===== src/rtl/pool_stream_flex_if.sv =====
// Pixel stream interface for pool_stream_flex: input beats in, pooled pixels out.
// The master drives pixels and output backpressure; the slave is the pooling unit.
interface pool_stream_flex_if #(
    parameter int CHANNELS = 2,
    parameter int ACT_BITS = 3
) ();
    logic                         in_valid;
    logic                         in_ready;
    logic [CHANNELS*ACT_BITS-1:0] in_data;
    logic                         out_valid;
    logic                         out_ready;
    logic [CHANNELS*ACT_BITS-1:0] out_data;

    modport master (
        output in_valid, in_data, out_ready,
        input  in_ready, out_valid, out_data
    );

    modport slave (
        input  in_valid, in_data, out_ready,
        output in_ready, out_valid, out_data
    );
endinterface


===== src/rtl/pool_stream_flex.sv =====
// Streaming non-overlapping 2^k x 2^k max/average pooling over row-major pixels,
// keeping only one row of partial window results in a column buffer.
module pool_stream_flex #(
    parameter int CHANNELS     = 2,
    parameter int ACT_BITS     = 3,
    parameter int MAX_WIDTH    = 28,
    parameter int MAX_HEIGHT   = 28,
    parameter int KER_LOG2_MAX = 2
) (
    input  logic                                  clk,
    input  logic                                  rst,
    input  logic                                  start,
    input  logic                                  cfg_max_n_avg,
    input  logic [$clog2(KER_LOG2_MAX+1)-1:0]     cfg_ker_log2,
    input  logic [$clog2(MAX_WIDTH+1)-1:0]        cfg_width,
    input  logic [$clog2(MAX_HEIGHT+1)-1:0]       cfg_height,
    pool_stream_flex_if.slave                     strm,
    output logic                                  busy,
    output logic                                  done
);
    localparam int KW    = $clog2(KER_LOG2_MAX + 1);
    localparam int WW    = $clog2(MAX_WIDTH + 1);
    localparam int HW    = $clog2(MAX_HEIGHT + 1);
    localparam int ACC_W = ACT_BITS + 2 * KER_LOG2_MAX;
    localparam int DEPTH = MAX_WIDTH / 2;
    localparam int IW    = $clog2(DEPTH);
    localparam int DW    = CHANNELS * ACT_BITS;

    typedef enum logic [1:0] {IDLE, RUN, FLUSH} state_e;

    state_e                 state_q, state_d;
    logic                   max_q, max_d;
    logic [KW-1:0]          k_q, k_d;
    logic [WW-1:0]          width_q, width_d, col_q, col_d, kmask_c;
    logic [HW-1:0]          height_q, height_d, row_q, row_d, kmask_r;
    logic [ACC_W-1:0]       acc_q [CHANNELS];
    logic [ACC_W-1:0]       acc_d [CHANNELS];
    logic                   out_valid_q, out_valid_d;
    logic [DW-1:0]          out_data_q, out_data_d;

    logic [ACC_W-1:0]       col_buf_q [CHANNELS][DEPTH];
    logic                   buf_we;
    logic [IW-1:0]          buf_idx;
    logic [ACC_W-1:0]       buf_wdata [CHANNELS];

    logic in_ready_w, fire, grp_first, grp_last, band_first, band_last, window_done;

    function automatic logic [ACC_W-1:0] merge(input logic is_max,
                                               input logic [ACC_W-1:0] a,
                                               input logic [ACC_W-1:0] b);
        if (is_max) return (a > b) ? a : b;
        return a + b;
    endfunction

    assign in_ready_w    = (state_q == RUN) && (!out_valid_q || strm.out_ready);
    assign fire          = strm.in_valid && in_ready_w;
    assign strm.in_ready = in_ready_w;
    assign strm.out_valid = out_valid_q;
    assign strm.out_data  = out_data_q;
    assign busy          = (state_q != IDLE);
    assign done          = (state_q == FLUSH) && (!out_valid_q || strm.out_ready);

    // Window geometry: a group/band only counts if its last column/row lies inside the frame.
    assign kmask_c     = WW'((1 << k_q) - 1);
    assign kmask_r     = HW'((1 << k_q) - 1);
    assign grp_first   = (col_q & kmask_c) == '0;
    assign grp_last    = (col_q & kmask_c) == kmask_c;
    assign band_first  = (row_q & kmask_r) == '0;
    assign band_last   = (row_q & kmask_r) == kmask_r;
    assign window_done = grp_last && ((col_q | kmask_c) < width_q) && ((row_q | kmask_r) < height_q);
    assign buf_idx     = IW'(col_q >> k_q);

    always_comb begin
        logic [ACC_W-1:0] px;
        logic [ACC_W-1:0] acc_new;
        logic [ACC_W-1:0] band_val;
        // NOTE: every always_comb output gets a default first so no latch is inferred.
        state_d     = state_q;
        max_d       = max_q;
        k_d         = k_q;
        width_d     = width_q;
        height_d    = height_q;
        col_d       = col_q;
        row_d       = row_q;
        acc_d       = acc_q;
        out_data_d  = out_data_q;
        out_valid_d = out_valid_q && !strm.out_ready;
        buf_we      = 1'b0;
        px          = '0;
        acc_new     = '0;
        band_val    = '0;
        for (int c = 0; c < CHANNELS; c++) buf_wdata[c] = '0;

        case (state_q)
            IDLE: if (start) begin
                max_d    = cfg_max_n_avg;
                k_d      = (cfg_ker_log2 == '0) ? KW'(1) :
                           (cfg_ker_log2 > KW'(KER_LOG2_MAX)) ? KW'(KER_LOG2_MAX) : cfg_ker_log2;
                width_d  = cfg_width;
                height_d = cfg_height;
                col_d    = '0;
                row_d    = '0;
                state_d  = (cfg_width == '0 || cfg_height == '0) ? FLUSH : RUN;
            end
            RUN: if (fire) begin
                for (int c = 0; c < CHANNELS; c++) begin
                    px       = ACC_W'(strm.in_data[c*ACT_BITS +: ACT_BITS]);
                    acc_new  = grp_first ? px : merge(max_q, acc_q[c], px);
                    acc_d[c] = acc_new;
                    band_val = band_first ? acc_new : merge(max_q, col_buf_q[c][buf_idx], acc_new);
                    buf_wdata[c] = band_val;
                    if (window_done && band_last)
                        out_data_d[c*ACT_BITS +: ACT_BITS] =
                            ACT_BITS'(max_q ? band_val : (band_val >> {k_q, 1'b0}));
                end
                if (window_done) begin
                    if (band_last) out_valid_d = 1'b1;
                    else           buf_we      = 1'b1;
                end
                if (col_q == width_q - WW'(1)) begin
                    col_d = '0;
                    row_d = row_q + HW'(1);
                    if (row_q == height_q - HW'(1)) state_d = FLUSH;
                end else begin
                    col_d = col_q + WW'(1);
                end
            end
            FLUSH: if (!out_valid_q || strm.out_ready) state_d = IDLE;
            default: state_d = IDLE;
        endcase
    end

    always_ff @(posedge clk or posedge rst) begin
        if (rst) begin
            state_q     <= IDLE;
            max_q       <= 1'b0;
            k_q         <= '0;
            width_q     <= '0;
            height_q    <= '0;
            col_q       <= '0;
            row_q       <= '0;
            out_valid_q <= 1'b0;
            out_data_q  <= '0;
            for (int c = 0; c < CHANNELS; c++) acc_q[c] <= '0;
        end else begin
            // NOTE: sequential state uses non-blocking assignments only.
            state_q     <= state_d;
            max_q       <= max_d;
            k_q         <= k_d;
            width_q     <= width_d;
            height_q    <= height_d;
            col_q       <= col_d;
            row_q       <= row_d;
            out_valid_q <= out_valid_d;
            out_data_q  <= out_data_d;
            acc_q       <= acc_d;
        end
    end

    // NOTE: the column buffer has no reset; the first row of every band overwrites an entry before it is read.
    always_ff @(posedge clk) begin
        if (buf_we)
            for (int c = 0; c < CHANNELS; c++) col_buf_q[c][buf_idx] <= buf_wdata[c];
    end
endmodule

===== src/flat_wrapper.sv =====
// flat-port wrapper written by rule: the top's interface ports become plain ports
module pool_stream_flex_flat 
#(
    parameter int CHANNELS     = 2,
    parameter int ACT_BITS     = 3,
    parameter int MAX_WIDTH    = 28,
    parameter int MAX_HEIGHT   = 28,
    parameter int KER_LOG2_MAX = 2
)
  (clk, rst, start, cfg_max_n_avg, cfg_ker_log2, cfg_width, cfg_height, busy, done, strm_in_valid, strm_in_data, strm_out_ready, strm_in_ready, strm_out_valid, strm_out_data);
  pool_stream_flex_if #(.CHANNELS(CHANNELS), .ACT_BITS(ACT_BITS)) strm_i ();
  input  logic clk;
  input  logic rst;
  input  logic start;
  input  logic cfg_max_n_avg;
  input  logic [$clog2(KER_LOG2_MAX+1)-1:0] cfg_ker_log2;
  input  logic [$clog2(MAX_WIDTH+1)-1:0] cfg_width;
  input  logic [$clog2(MAX_HEIGHT+1)-1:0] cfg_height;
  output logic busy;
  output logic done;
  input wire logic [$bits(strm_i.in_valid)-1:0] strm_in_valid;
  input wire logic [$bits(strm_i.in_data)-1:0] strm_in_data;
  input wire logic [$bits(strm_i.out_ready)-1:0] strm_out_ready;
  output wire logic [$bits(strm_i.in_ready)-1:0] strm_in_ready;
  output wire logic [$bits(strm_i.out_valid)-1:0] strm_out_valid;
  output wire logic [$bits(strm_i.out_data)-1:0] strm_out_data;
  assign strm_i.in_valid = strm_in_valid;
  assign strm_i.in_data = strm_in_data;
  assign strm_i.out_ready = strm_out_ready;
  assign strm_in_ready = strm_i.in_ready;
  assign strm_out_valid = strm_i.out_valid;
  assign strm_out_data = strm_i.out_data;
  pool_stream_flex #(.CHANNELS(CHANNELS), .ACT_BITS(ACT_BITS), .MAX_WIDTH(MAX_WIDTH), .MAX_HEIGHT(MAX_HEIGHT), .KER_LOG2_MAX(KER_LOG2_MAX)) u_core (.clk(clk), .rst(rst), .start(start), .cfg_max_n_avg(cfg_max_n_avg), .cfg_ker_log2(cfg_ker_log2), .cfg_width(cfg_width), .cfg_height(cfg_height), .strm(strm_i), .busy(busy), .done(done));
endmodule

===== config.mk =====
export PLATFORM = ihp-sg13g2
export DESIGN_NAME = pool_stream_flex_flat
export DESIGN_NICKNAME = d
export VERILOG_FILES = /design/src/rtl/pool_stream_flex_if.sv /design/src/rtl/pool_stream_flex.sv /design/src/flat_wrapper.sv
export SDC_FILE = /design/constraint.sdc
export NUM_CORES = 1
export LEC_CHECK = 0
export BUFFER_PORTS_ARGS = -buffer_cell sg13g2_buf_4
export CORE_ASPECT_RATIO = 0.6
export CORE_MARGIN = 20
export CORE_UTILIZATION = 63
export DETAILED_ROUTE_END_ITERATION = 12
export PLACE_DENSITY = 0.87
export SLEW_MARGIN = 20
export SYNTH_ARGS = -nofsm -noshare
export SYNTH_HDL_FRONTEND = slang
export SYNTH_SLANG_ARGS = --single-unit
export TNS_END_PERCENT = 100

===== constraint.sdc =====
create_clock -name clk -period 5.68 [get_ports clk]
set_input_delay 1.136 -clock clk [delete_from_list [all_inputs] [get_ports clk]]
set_output_delay 1.136 -clock clk [all_outputs]
set_load 0.03 [all_outputs]

==> impl_metrics.yaml, run 1 <==
synthesis:
  avgSynthCellArea_um2: 16.2
  syn_area_um2: 28000
  synthSimpleGateAreaFrac_pct: 18.7
  synthDistinctLibCells: 40
  yosys_warnings: 1
  synth_mux_area_share_pct: 13.7
  netlist_instances: 1731
  synth_compound_area_share_pct: 13.9
  synth_comb_area_leader: "simple AND/OR/NAND/NOR gates"
  yosys.area_share.xor_xnor_pct: 1.61
  synth-seq-cells: 242
  yosysSeqAreaShare_pct: 42.4
run_status:
  outcome: "complete, no violations"
grt:
  grt_pass1_vias: 12900
  antenna_found_initial: 0
  track_usage_pct: 11.9
  grt_max_degree: 9
  grt_first_pass_wirelength_um: 90100
  grt_overflow: 0
layout:
  final_common_cell: "dfrbpq_1"
  diodes: 0
  nNetsFinal: 1931
  layout_common_cells: "dfrbpq_1 (242), nand2_1 (205), mux2_1 (199)"
  syn_to_final_growth_pct: 7.56
  fin_util_pct: 69.8
  drive_gt1_share_pct: 5.45
clock_network:
  insertion_delay_ns: 0.30
  clk_pin_slew_worst_paths_ns: 0.03
  cts_tree: "built"
  postCtsSetupRepairBufs: 0
  clockBufferDepth: 3
  htreeDepth: 3
  numClockSinks: 242
  hold_buffers: 0
  cts_buffers: 40
  ctsResizeCount: 0
  clock-root-buffer: "buf_8"
sta:
  setup_ws_ns: 1.19
  post-route-period-util_pct: 79.0
  finalSetupViolCount: 0
  drv_fanout: 0
  skew_ns: 0.00907
  worstMarginPinSlew_ns: 0.823
  final_hold_viol_count: 0
  rsz0062_at_grt: "false"
  fin_setup_tns_ns: 0
  min_period_ns: 4.49
  relSlewSlack_pct: 67.2
  maxSlewViolCount: 0
  clock.fmax_mhz: 223
placed_design:
  numPortBuffers: 32
  place_ws_ns: 1.38
  place.gp.congestion: 0.524
  place_hpwl_um: 45800
setup_path:
  cp-end-kind: "flop"
  required_ns: 5.85
  cp.arrival_ns: 4.66
  crit_type: "reg2reg"
  start_kind: "flop"
  worst-path-max-fanout: 8
route:
  drt_iter0_markers: 1022
  drc: 0
  vias: 13000
  dr.pass1.iters: 5
  wl_um: 59400
  drtAntennaViolNets: 0
  wl_per_cell_um: 31.2
  viasPerCell: 6.79
job:
  maxCapViolations: 0
floorplanning:
  fp.dieH_um: 203
  taps: 0
  core_um2: 43100
  pin_count: 34
  start_util_pct: 64.9
  fp.dieArea_um2: 63400
  die_width_um: 312
  rows: 42
pwr:
  clkPwrFrac_pct: 23.4
  power_switching_mw: 2.04
  power_frac_comb_pct: 34.3
  p_sw_share_pct: 32.3
  p_leak_nw: 1010
  pwr-share-seq_pct: 42.3
  powerDensity_nw_per_um2: 210
  ir_drop_v: 0.00593
  power.total_mw: 6.31
  intPower_mw: 4.28
worst_hold_path:
  hold_path.class: "reg2reg"
-- cells in the mapped netlist, drive strengths merged --
cell | number | area [um^2]
dfrbpq | 242 | 11900
buf | 224 | 2420
nand2 | 207 | 1510
mux2 | 199 | 3610
o21ai | 186 | 1690
nor2 | 92 | 693
a21oi | 70 | 695
a22oi | 58 | 629
nand3 | 56 | 508
inv | 50 | 296
and2 | 45 | 408
a21o | 35 | 445
nand2b | 31 | 281
a221oi | 30 | 435
nand4 | 30 | 327
nor2b | 29 | 263
or2 | 27 | 245
nor3 | 24 | 232
xnor2 | 23 | 334
nor4 | 16 | 207
and3 | 12 | 152
nand3b | 10 | 127
or3 | 9 | 114
xor2 | 8 | 116
and4 | 7 | 102
mux4 | 6 | 229
or4 | 4 | 58.1
tiehi | 1 | 7.26
-- layout make-up --
cell class / instances / area (um^2)
Clock buffer: 42 / 1710
Fill cell: 1928 / 13000
Inverter: 50 / 296
Multi-Input combinational cell: 1214 / 13400
Sequential cell: 242 / 11900
Tie cell: 196 / 1420
Timing Repair Buffer: 163 / 1420
-- critical path: stages (launching register included) --
cell	delay [ns]
dfrbpq_1	0.23
buf_1	0.20
buf_1	0.20
buf_1	0.18
nor2_1	0.09
a22oi_1	0.21
nand2_1	0.37
buf_1	0.19
buf_1	0.20
nand2_1	0.09
a21oi_1	0.10
nor4_1	0.67
nor2b_1	0.40
a22oi_1	0.14
o21ai_1	0.07
a221oi_1	0.10
nand4_1	0.25
nor2_2	0.25
buf_1	0.24
mux2_1	0.16
-- logic make-up (layout without fill, tap and decap cells) --
family / count (synthesis) / in the layout
AND/OR/NAND/NOR: 599 / 599
AO/OA/AOI/OAI: 379 / 379
buffers and inverters: 274 / 255
flip-flops: 242 / 242
multiplexers: 205 / 205
XOR/XNOR: 31 / 31
other: 1 / 196
-- final timing paths --
check                                                   startpoint                                   to  slack (ns)  depth (start not counted)
worst max register to register           u_core.k_q[1]$_DFFE_PP0P_   u_core.col_buf_q[0][116]$_DFFE_PP_        1.19                         19
worst max-delay path                     u_core.k_q[1]$_DFFE_PP0P_   u_core.col_buf_q[0][116]$_DFFE_PP_        1.19                         19
min in group asynchronous                                      rst          u_core.row_q[3]$_DFFE_PP0P_        1.14                          2
worst min register to register  u_core.col_buf_q[0][183]$_DFFE_PP_   u_core.col_buf_q[0][183]$_DFFE_PP_        0.28                          2
worst min-delay path            u_core.col_buf_q[0][183]$_DFFE_PP_   u_core.col_buf_q[0][183]$_DFFE_PP_        0.28                          2
max in group asynchronous                                      rst  u_core.strm.out_data[3]$_DFFE_PP0P_        3.69                          5
-- flip-flops by register name, summed over array words and instances, names as in the netlist --
signal,cells
u_core.strm.out_valid,1
u_core.col_buf_q,196
u_core.width_q,5
u_core.max_q,1
u_core.row_q,5
u_core.strm.out_data,6
u_core.state_q,2
u_core.k_q,2
u_core.height_q,5
u_core.acc_q,14
u_core.col_q,5
-- power groups by stage --
stage | Combinational, mW | Clock, mW | Sequential (mW)
global route | 2.30 | 1.53 | 2.69
global placement | 2.00 | 0 | 2.68
finish | 2.16 | 1.48 | 2.67
detailed placement | 2.06 | 0 | 2.69
floorplan | 1.82 | 0 | 2.62
CTS | 2.09 | 1.48 | 2.67
-- through the flow --
stage	hold WS [ns]	cells	cell area (um^2)
finish	0.282	1907	30100
global route	0.294	1907	30100
global placement	0.270	1865	28400
detailed placement	0.275	1865	28400
floorplan	0.262	1926	29400
CTS	0.283	1907	30100
-- routing by layer --
layer	wire length, um	up-vias	GRT usage [%]
Metal5	624	-	0.397
Metal4	2690	43	0.121
Metal3	29900	593	21.9
Metal2	26200	6012	25.5
Metal1	-	6308	-
Note: power is estimated with default switching activity, not from simulation.
==> run 2: changes to the inputs <==
==> constraint.sdc (replaced) <==
create_clock -name clk -period 4.4 [get_ports clk]
set_input_delay 0.88 -clock clk [delete_from_list [all_inputs] [get_ports clk]]
set_output_delay 0.88 -clock clk [all_outputs]
set_load 0.03 [all_outputs]
==> run 2 against run 1 <==
  * Worst setup slack got worse by 0.83 ns
  * Count of clock-buffer cells in the layout stayed put
  * Non-clock buffer count is 22 higher
  * Hold slack better by 0.0043 ns
  * First-iteration DRC count decreased by 1.4%
  * Flip-flop and latch count unchanged
  * Routed wire length rose by 1.7%
  * Register-to-register slack got worse by 0.83 ns
  * Clock skew grew 0.0059 ns
  * Sequential share of layout area fell by 0.23 points
  * Global-route usage up 0.15 points
==> impl_metrics.yaml, run 2 (synthesized netlist as in run 1, its figures left out) <==
run_status:
  outcome: "complete, no violations"
floorplanning:
  core_um2: 43100
  pin_count: 34
  rows: 42
  start_util_pct: 64.9
  taps: 0
  fp.dieArea_um2: 63400
  fp.dieH_um: 203
  die_width_um: 312
clock_network:
  clk_pin_slew_worst_paths_ns: 0.03
  cts_tree: "built"
  clock-root-buffer: "buf_8"
  cts_buffers: 40
  clockBufferDepth: 3
  postCtsSetupRepairBufs: 0
  insertion_delay_ns: 0.30
  htreeDepth: 3
  numClockSinks: 242
  hold_buffers: 0
  ctsResizeCount: 0
route:
  vias: 13100
  viasPerCell: 6.81
  drtAntennaViolNets: 0
  wl_per_cell_um: 31.3
  wl_metal4_um: 3010
  wl_um: 60400
  metal3_length_um: 30500
  routedLengthmetal2_um: 26300
  drt_iter0_markers: 1008
  dr.pass1.iters: 5
  drc: 0
layout:
  largest_reg_flops: 196
  final-seq-area_um2: 11900
  multiInputGateArea_um2: 13400
  fin_util_pct: 70.2
  nFillCells: 1918
  syn_to_final_growth_pct: 8.20
  drive_gt1_share_pct: 5.60
  layout_common_cells: "dfrbpq_1 (242), nand2_1 (205), mux2_1 (199)"
  nNetsFinal: 1953
  top_register: "u_core.col_buf_q"
  diodes: 0
  stdcell_area_um2: 30300
  final_common_cell: "dfrbpq_1"
setup_path:
  reg2reg_setup_slack_ns: 0.36
  worst-path-max-fanout: 8
  crit_type: "reg2reg"
  cp.arrival_ns: 4.21
  cp-end-kind: "flop"
  cp_cell_sequence: "mux4_1 > buf_1 > buf_1 > buf_1 > mux2_1 > a22oi_1 > nand2_1 > a221oi_1 > xnor2_1 > nand4_1 > nand4_1 > and2_1 > a221oi_1 > nand3_1 > a21oi_2 > buf_1 > mux2_1"
  critPathMostFrequentCell: "buf_1"
  start_kind: "flop"
  max_stage_delay_ns: 0.54
  cp_slowest_cell: "a221oi_1"
  required_ns: 4.57
  path_delay_family: "compound AO/OA/AOI/OAI gates"
  path_buf_inv: 4
pwr:
  powerDensity_nw_per_um2: 270
  p_leak_nw: 1000
  power.total_mw: 8.19
  ir_drop_v: 0.00660
grt:
  grt_first_pass_wirelength_um: 91000
  grt_util_metal4_pct: 0.195
  grt_util_metal2_pct: 25.4
  track_usage_pct: 12.0
  grt_overflow: 0
  use_metal3_pct: 22.5
  grt_pass1_vias: 12900
  antenna_found_initial: 0
  busiest_layer: "Metal2"
  grt_max_degree: 9
sta:
  relSlewSlack_pct: 74.5
  post-route-period-util_pct: 91.8
  rsz0062_at_grt: "false"
  skew_ns: 0.0150
  final_hold_viol_count: 0
  maxSlewViolCount: 0
  finalSetupViolCount: 0
  min_period_ns: 4.04
  drv_fanout: 0
  fin_setup_tns_ns: 0
  clock.fmax_mhz: 248
  hold_ws_ns: 0.286
  worstMarginPinSlew_ns: 0.640
placed_design:
  numPortBuffers: 32
  place_hpwl_um: 46600
  dpl_cell_area_um2: 28600
  place.gp.congestion: 0.516
worst_hold_path:
  hold_path.class: "reg2reg"
job:
  maxCapViolations: 0
[run 2: changes by cell type in the layout (fill, tap and decap cells not counted)]
cell	change
buf_4	+2
buf_1	+18
buf_2	+2
[run 2: where the power goes]
group	total (mW)	internal [mW]	switching, mW
sequential	3.45	3.29	0.163
combinational	2.83	1.02	1.81
clock	1.91	1.24	0.667
total	8.19	5.54	2.64
[run 2: cell type report]
type,count,share of cell area [%]
clock buffer,42,5.64
inverter,50,0.977
multi-input combinational,1214,44.3
sequential,242,39.1
tie,196,4.70
timing repair buffer,185,5.26
[run 2: routing by layer]
layer,vias to the layer above,share of wire (%)
Metal4,43,5.0
Metal5,-,0.95
Metal3,680,50
Metal1,6353,-
Metal2,6067,44
[run 2: path summary, 6_finish.rpt]
| kind | cells after the start | from | to |
|---|---|---|---|
| hold / removal | 2 | u_core.col_buf_q[0][103]$_DFFE_PP_ | u_core.col_buf_q[0][103]$_DFFE_PP_ |
| setup reg to reg | 17 | u_core.k_q[0]$_DFFE_PP0P_ | u_core.col_buf_q[0][47]$_DFFE_PP_ |
| min in group asynchronous | 2 | rst | u_core.row_q[3]$_DFFE_PP0P_ |
| hold reg to reg | 2 | u_core.col_buf_q[0][103]$_DFFE_PP_ | u_core.col_buf_q[0][103]$_DFFE_PP_ |
| setup / recovery | 17 | u_core.k_q[0]$_DFFE_PP0P_ | u_core.col_buf_q[0][47]$_DFFE_PP_ |
| max in group asynchronous | 4 | rst | u_core.strm.out_data[3]$_DFFE_PP0P_ |
[run 2: metrics by stage]
stage	cells	worst slack [ns]
2_1_floorplan	1926	1.33
3_3_place_gp	1887	0.635
3_5_place_dp	1887	0.570
4_1_cts	1929	0.527
6_report	1929	0.361
5_1_grt	1929	0.221
[run 2: worst register-to-register path: cells and delay by family (launching register included)]
kind	cells	stage delay, ns
AOI/OAI and AO/OA	4	1.05
xor gates and xnor gates	1	0.20
buffers and inverters	4	0.79
DFF	1	0.33
muxes	3	0.80
and+or+nand+nor	5	0.78
==> run 3: changes to the inputs <==
--- a/config.mk
+++ b/config.mk
@@ -6,11 +6,13 @@
 export NUM_CORES = 1
 export LEC_CHECK = 0
 export BUFFER_PORTS_ARGS = -buffer_cell sg13g2_buf_4
+export CAP_MARGIN = 25
 export CORE_ASPECT_RATIO = 0.6
 export CORE_MARGIN = 20
 export CORE_UTILIZATION = 63
 export DETAILED_ROUTE_END_ITERATION = 12
 export PLACE_DENSITY = 0.87
+export RECOVER_POWER = 100
 export SLEW_MARGIN = 20
 export SYNTH_ARGS = -nofsm -noshare
 export SYNTH_HDL_FRONTEND = slang
==> run 3 against run 2 <==
  * Hold slack about the same
  * Clock power hardly changed
  * Via count shrank 0.13%
  * Critical endpoint unchanged
==> impl_metrics.yaml, run 3 (synthesized netlist as in run 1, its figures left out) <==
sta:
  fin_setup_tns_ns: 0
  rsz0062_at_grt: "false"
  drv_fanout: 0
  skew_ns: 0.0125
  clock.fmax_mhz: 240
  min_period_ns: 4.16
  worstMarginPinSlew_ns: 0.642
  setup_ws_ns: 0.235
  final_hold_viol_count: 0
  finalSetupViolCount: 0
  post-route-period-util_pct: 94.7
  maxSlewViolCount: 0
  relSlewSlack_pct: 74.4
route:
  drt_iter0_markers: 994
  wl_um: 60400
  vias: 13100
  viasPerCell: 6.80
  wl_metal4_um: 2800
  dr.pass1.iters: 5
  routedLengthmetal2_um: 26400
  drc: 0
  wl_per_cell_um: 31.3
  metal3_length_um: 30400
  drtAntennaViolNets: 0
clock_network:
  postCtsSetupRepairBufs: 0
  insertion_delay_ns: 0.30
  cts_buffers: 40
  clock-root-buffer: "buf_8"
  hold_buffers: 0
  numClockSinks: 242
  ctsResizeCount: 0
  clk_pin_slew_worst_paths_ns: 0.03
  htreeDepth: 3
  cts_tree: "built"
  clockBufferDepth: 3
pwr:
  p_leak_nw: 1000
  power.total_mw: 8.14
  ir_drop_v: 0.00663
  powerDensity_nw_per_um2: 270
placed_design:
  place.gp.congestion: 0.516
  place_ws_ns: 0.570
  dpl.cell_count: 1887
  place_hpwl_um: 46600
  numPortBuffers: 32
floorplanning:
  start_util_pct: 64.9
  taps: 0
  core_um2: 43100
  fp.dieH_um: 203
  die_width_um: 312
  fp.dieArea_um2: 63400
  pin_count: 34
  rows: 42
grt:
  grt_pass1_vias: 12900
  grt_max_degree: 9
  track_usage_pct: 12.0
  antenna_found_initial: 0
  grt_overflow: 0
  grt_first_pass_wirelength_um: 91000
setup_path:
  worst-path-max-fanout: 8
  path_buf_inv: 4
  cp_cell_sequence: "buf_1 > inv_1 > mux4_1 > buf_1 > and2_1 > a22oi_1 > nand4_1 > and2_1 > a21oi_1 > a221oi_1 > a221oi_1 > nor2_1 > a221oi_1 > nand3_1 > a21oi_2 > buf_1 > mux2_1"
  crit_type: "reg2reg"
  cp-end-kind: "flop"
  required_ns: 4.57
  cp_slowest_cell: "nand4_1"
  max_stage_delay_ns: 0.50
  start_kind: "flop"
  path_delay_family: "compound AO/OA/AOI/OAI gates"
  cp.arrival_ns: 4.34
layout:
  top_register: "u_core.col_buf_q"
  multiInputGateArea_um2: 13400
  diodes: 0
  final-seq-area_um2: 11900
  final_cell_count_no_fill: 1929
  nFillCells: 1932
  drive_gt1_share_pct: 4.41
  largest_reg_flops: 196
  syn_to_final_growth_pct: 7.77
  layout_common_cells: "dfrbpq_1 (242), nand2_1 (206), mux2_1 (199)"
  final_common_cell: "dfrbpq_1"
  nNetsFinal: 1953
job:
  maxCapViolations: 0
run_status:
  outcome: "complete, no violations"
worst_hold_path:
  hold_path.class: "reg2reg"
==> run 3: through the flow <==
step	hold slack, ns	instance area, um^2	utilization [%]
finish	0.287	30200	69.9
floorplan	0.262	29400	-
CTS	0.283	30300	70.2
global route	0.296	30200	69.9
global placement	0.270	28600	66.3
detailed placement	0.275	28600	66.3
==> run 3: final timing paths <==
path	start	endpoint	slack, ns	cells past startpoint
setup / recovery	u_core.k_q[0]$_DFFE_PP0P_	u_core.col_buf_q[0][47]$_DFFE_PP_	0.24	17
hold / removal	u_core.col_buf_q[0][103]$_DFFE_PP_	u_core.col_buf_q[0][103]$_DFFE_PP_	0.29	2
setup reg to reg	u_core.k_q[0]$_DFFE_PP0P_	u_core.col_buf_q[0][47]$_DFFE_PP_	0.24	17
hold reg to reg	u_core.col_buf_q[0][103]$_DFFE_PP_	u_core.col_buf_q[0][103]$_DFFE_PP_	0.29	2
max in group asynchronous	rst	u_core.strm.out_data[3]$_DFFE_PP0P_	2.75	4
min in group asynchronous	rst	u_core.row_q[3]$_DFFE_PP0P_	1.01	2
==> run 3: tightest hold or removal path: cells and delay by family, from the launching register on <==
family / cells / cell delay [ns]
DFF: 1 / 0.17
and+or+nand+nor: 1 / 0.04
AOI/OAI and AO/OA: 1 / 0.04
==> run 3: final cells by class <==
class / instances / share of cell area [%]
Clock buffer: 42 / 5.67
Inverter: 50 / 0.974
Multi-Input combinational cell: 1214 / 44.3
Sequential cell: 242 / 39.3
Tie cell: 196 / 4.72
Timing Repair Buffer: 185 / 5.03
==> run 3: per-layer routing <==
layer	part of all wire, %	GRT usage (%)	vias to the layer above
Metal5	1.2	0.279	-
Metal4	4.6	0.195	55
Metal3	50	22.5	606
Metal2	44	25.4	6104
Metal1	-	-	6361
==> run 3: report_power, final <==
| group | internal, mW | switching (mW) | total, mW |
|---|---|---|---|
| logic | 0.989 | 1.80 | 2.79 |
| registers | 3.29 | 0.160 | 3.45 |
| clock network | 1.24 | 0.669 | 1.91 |
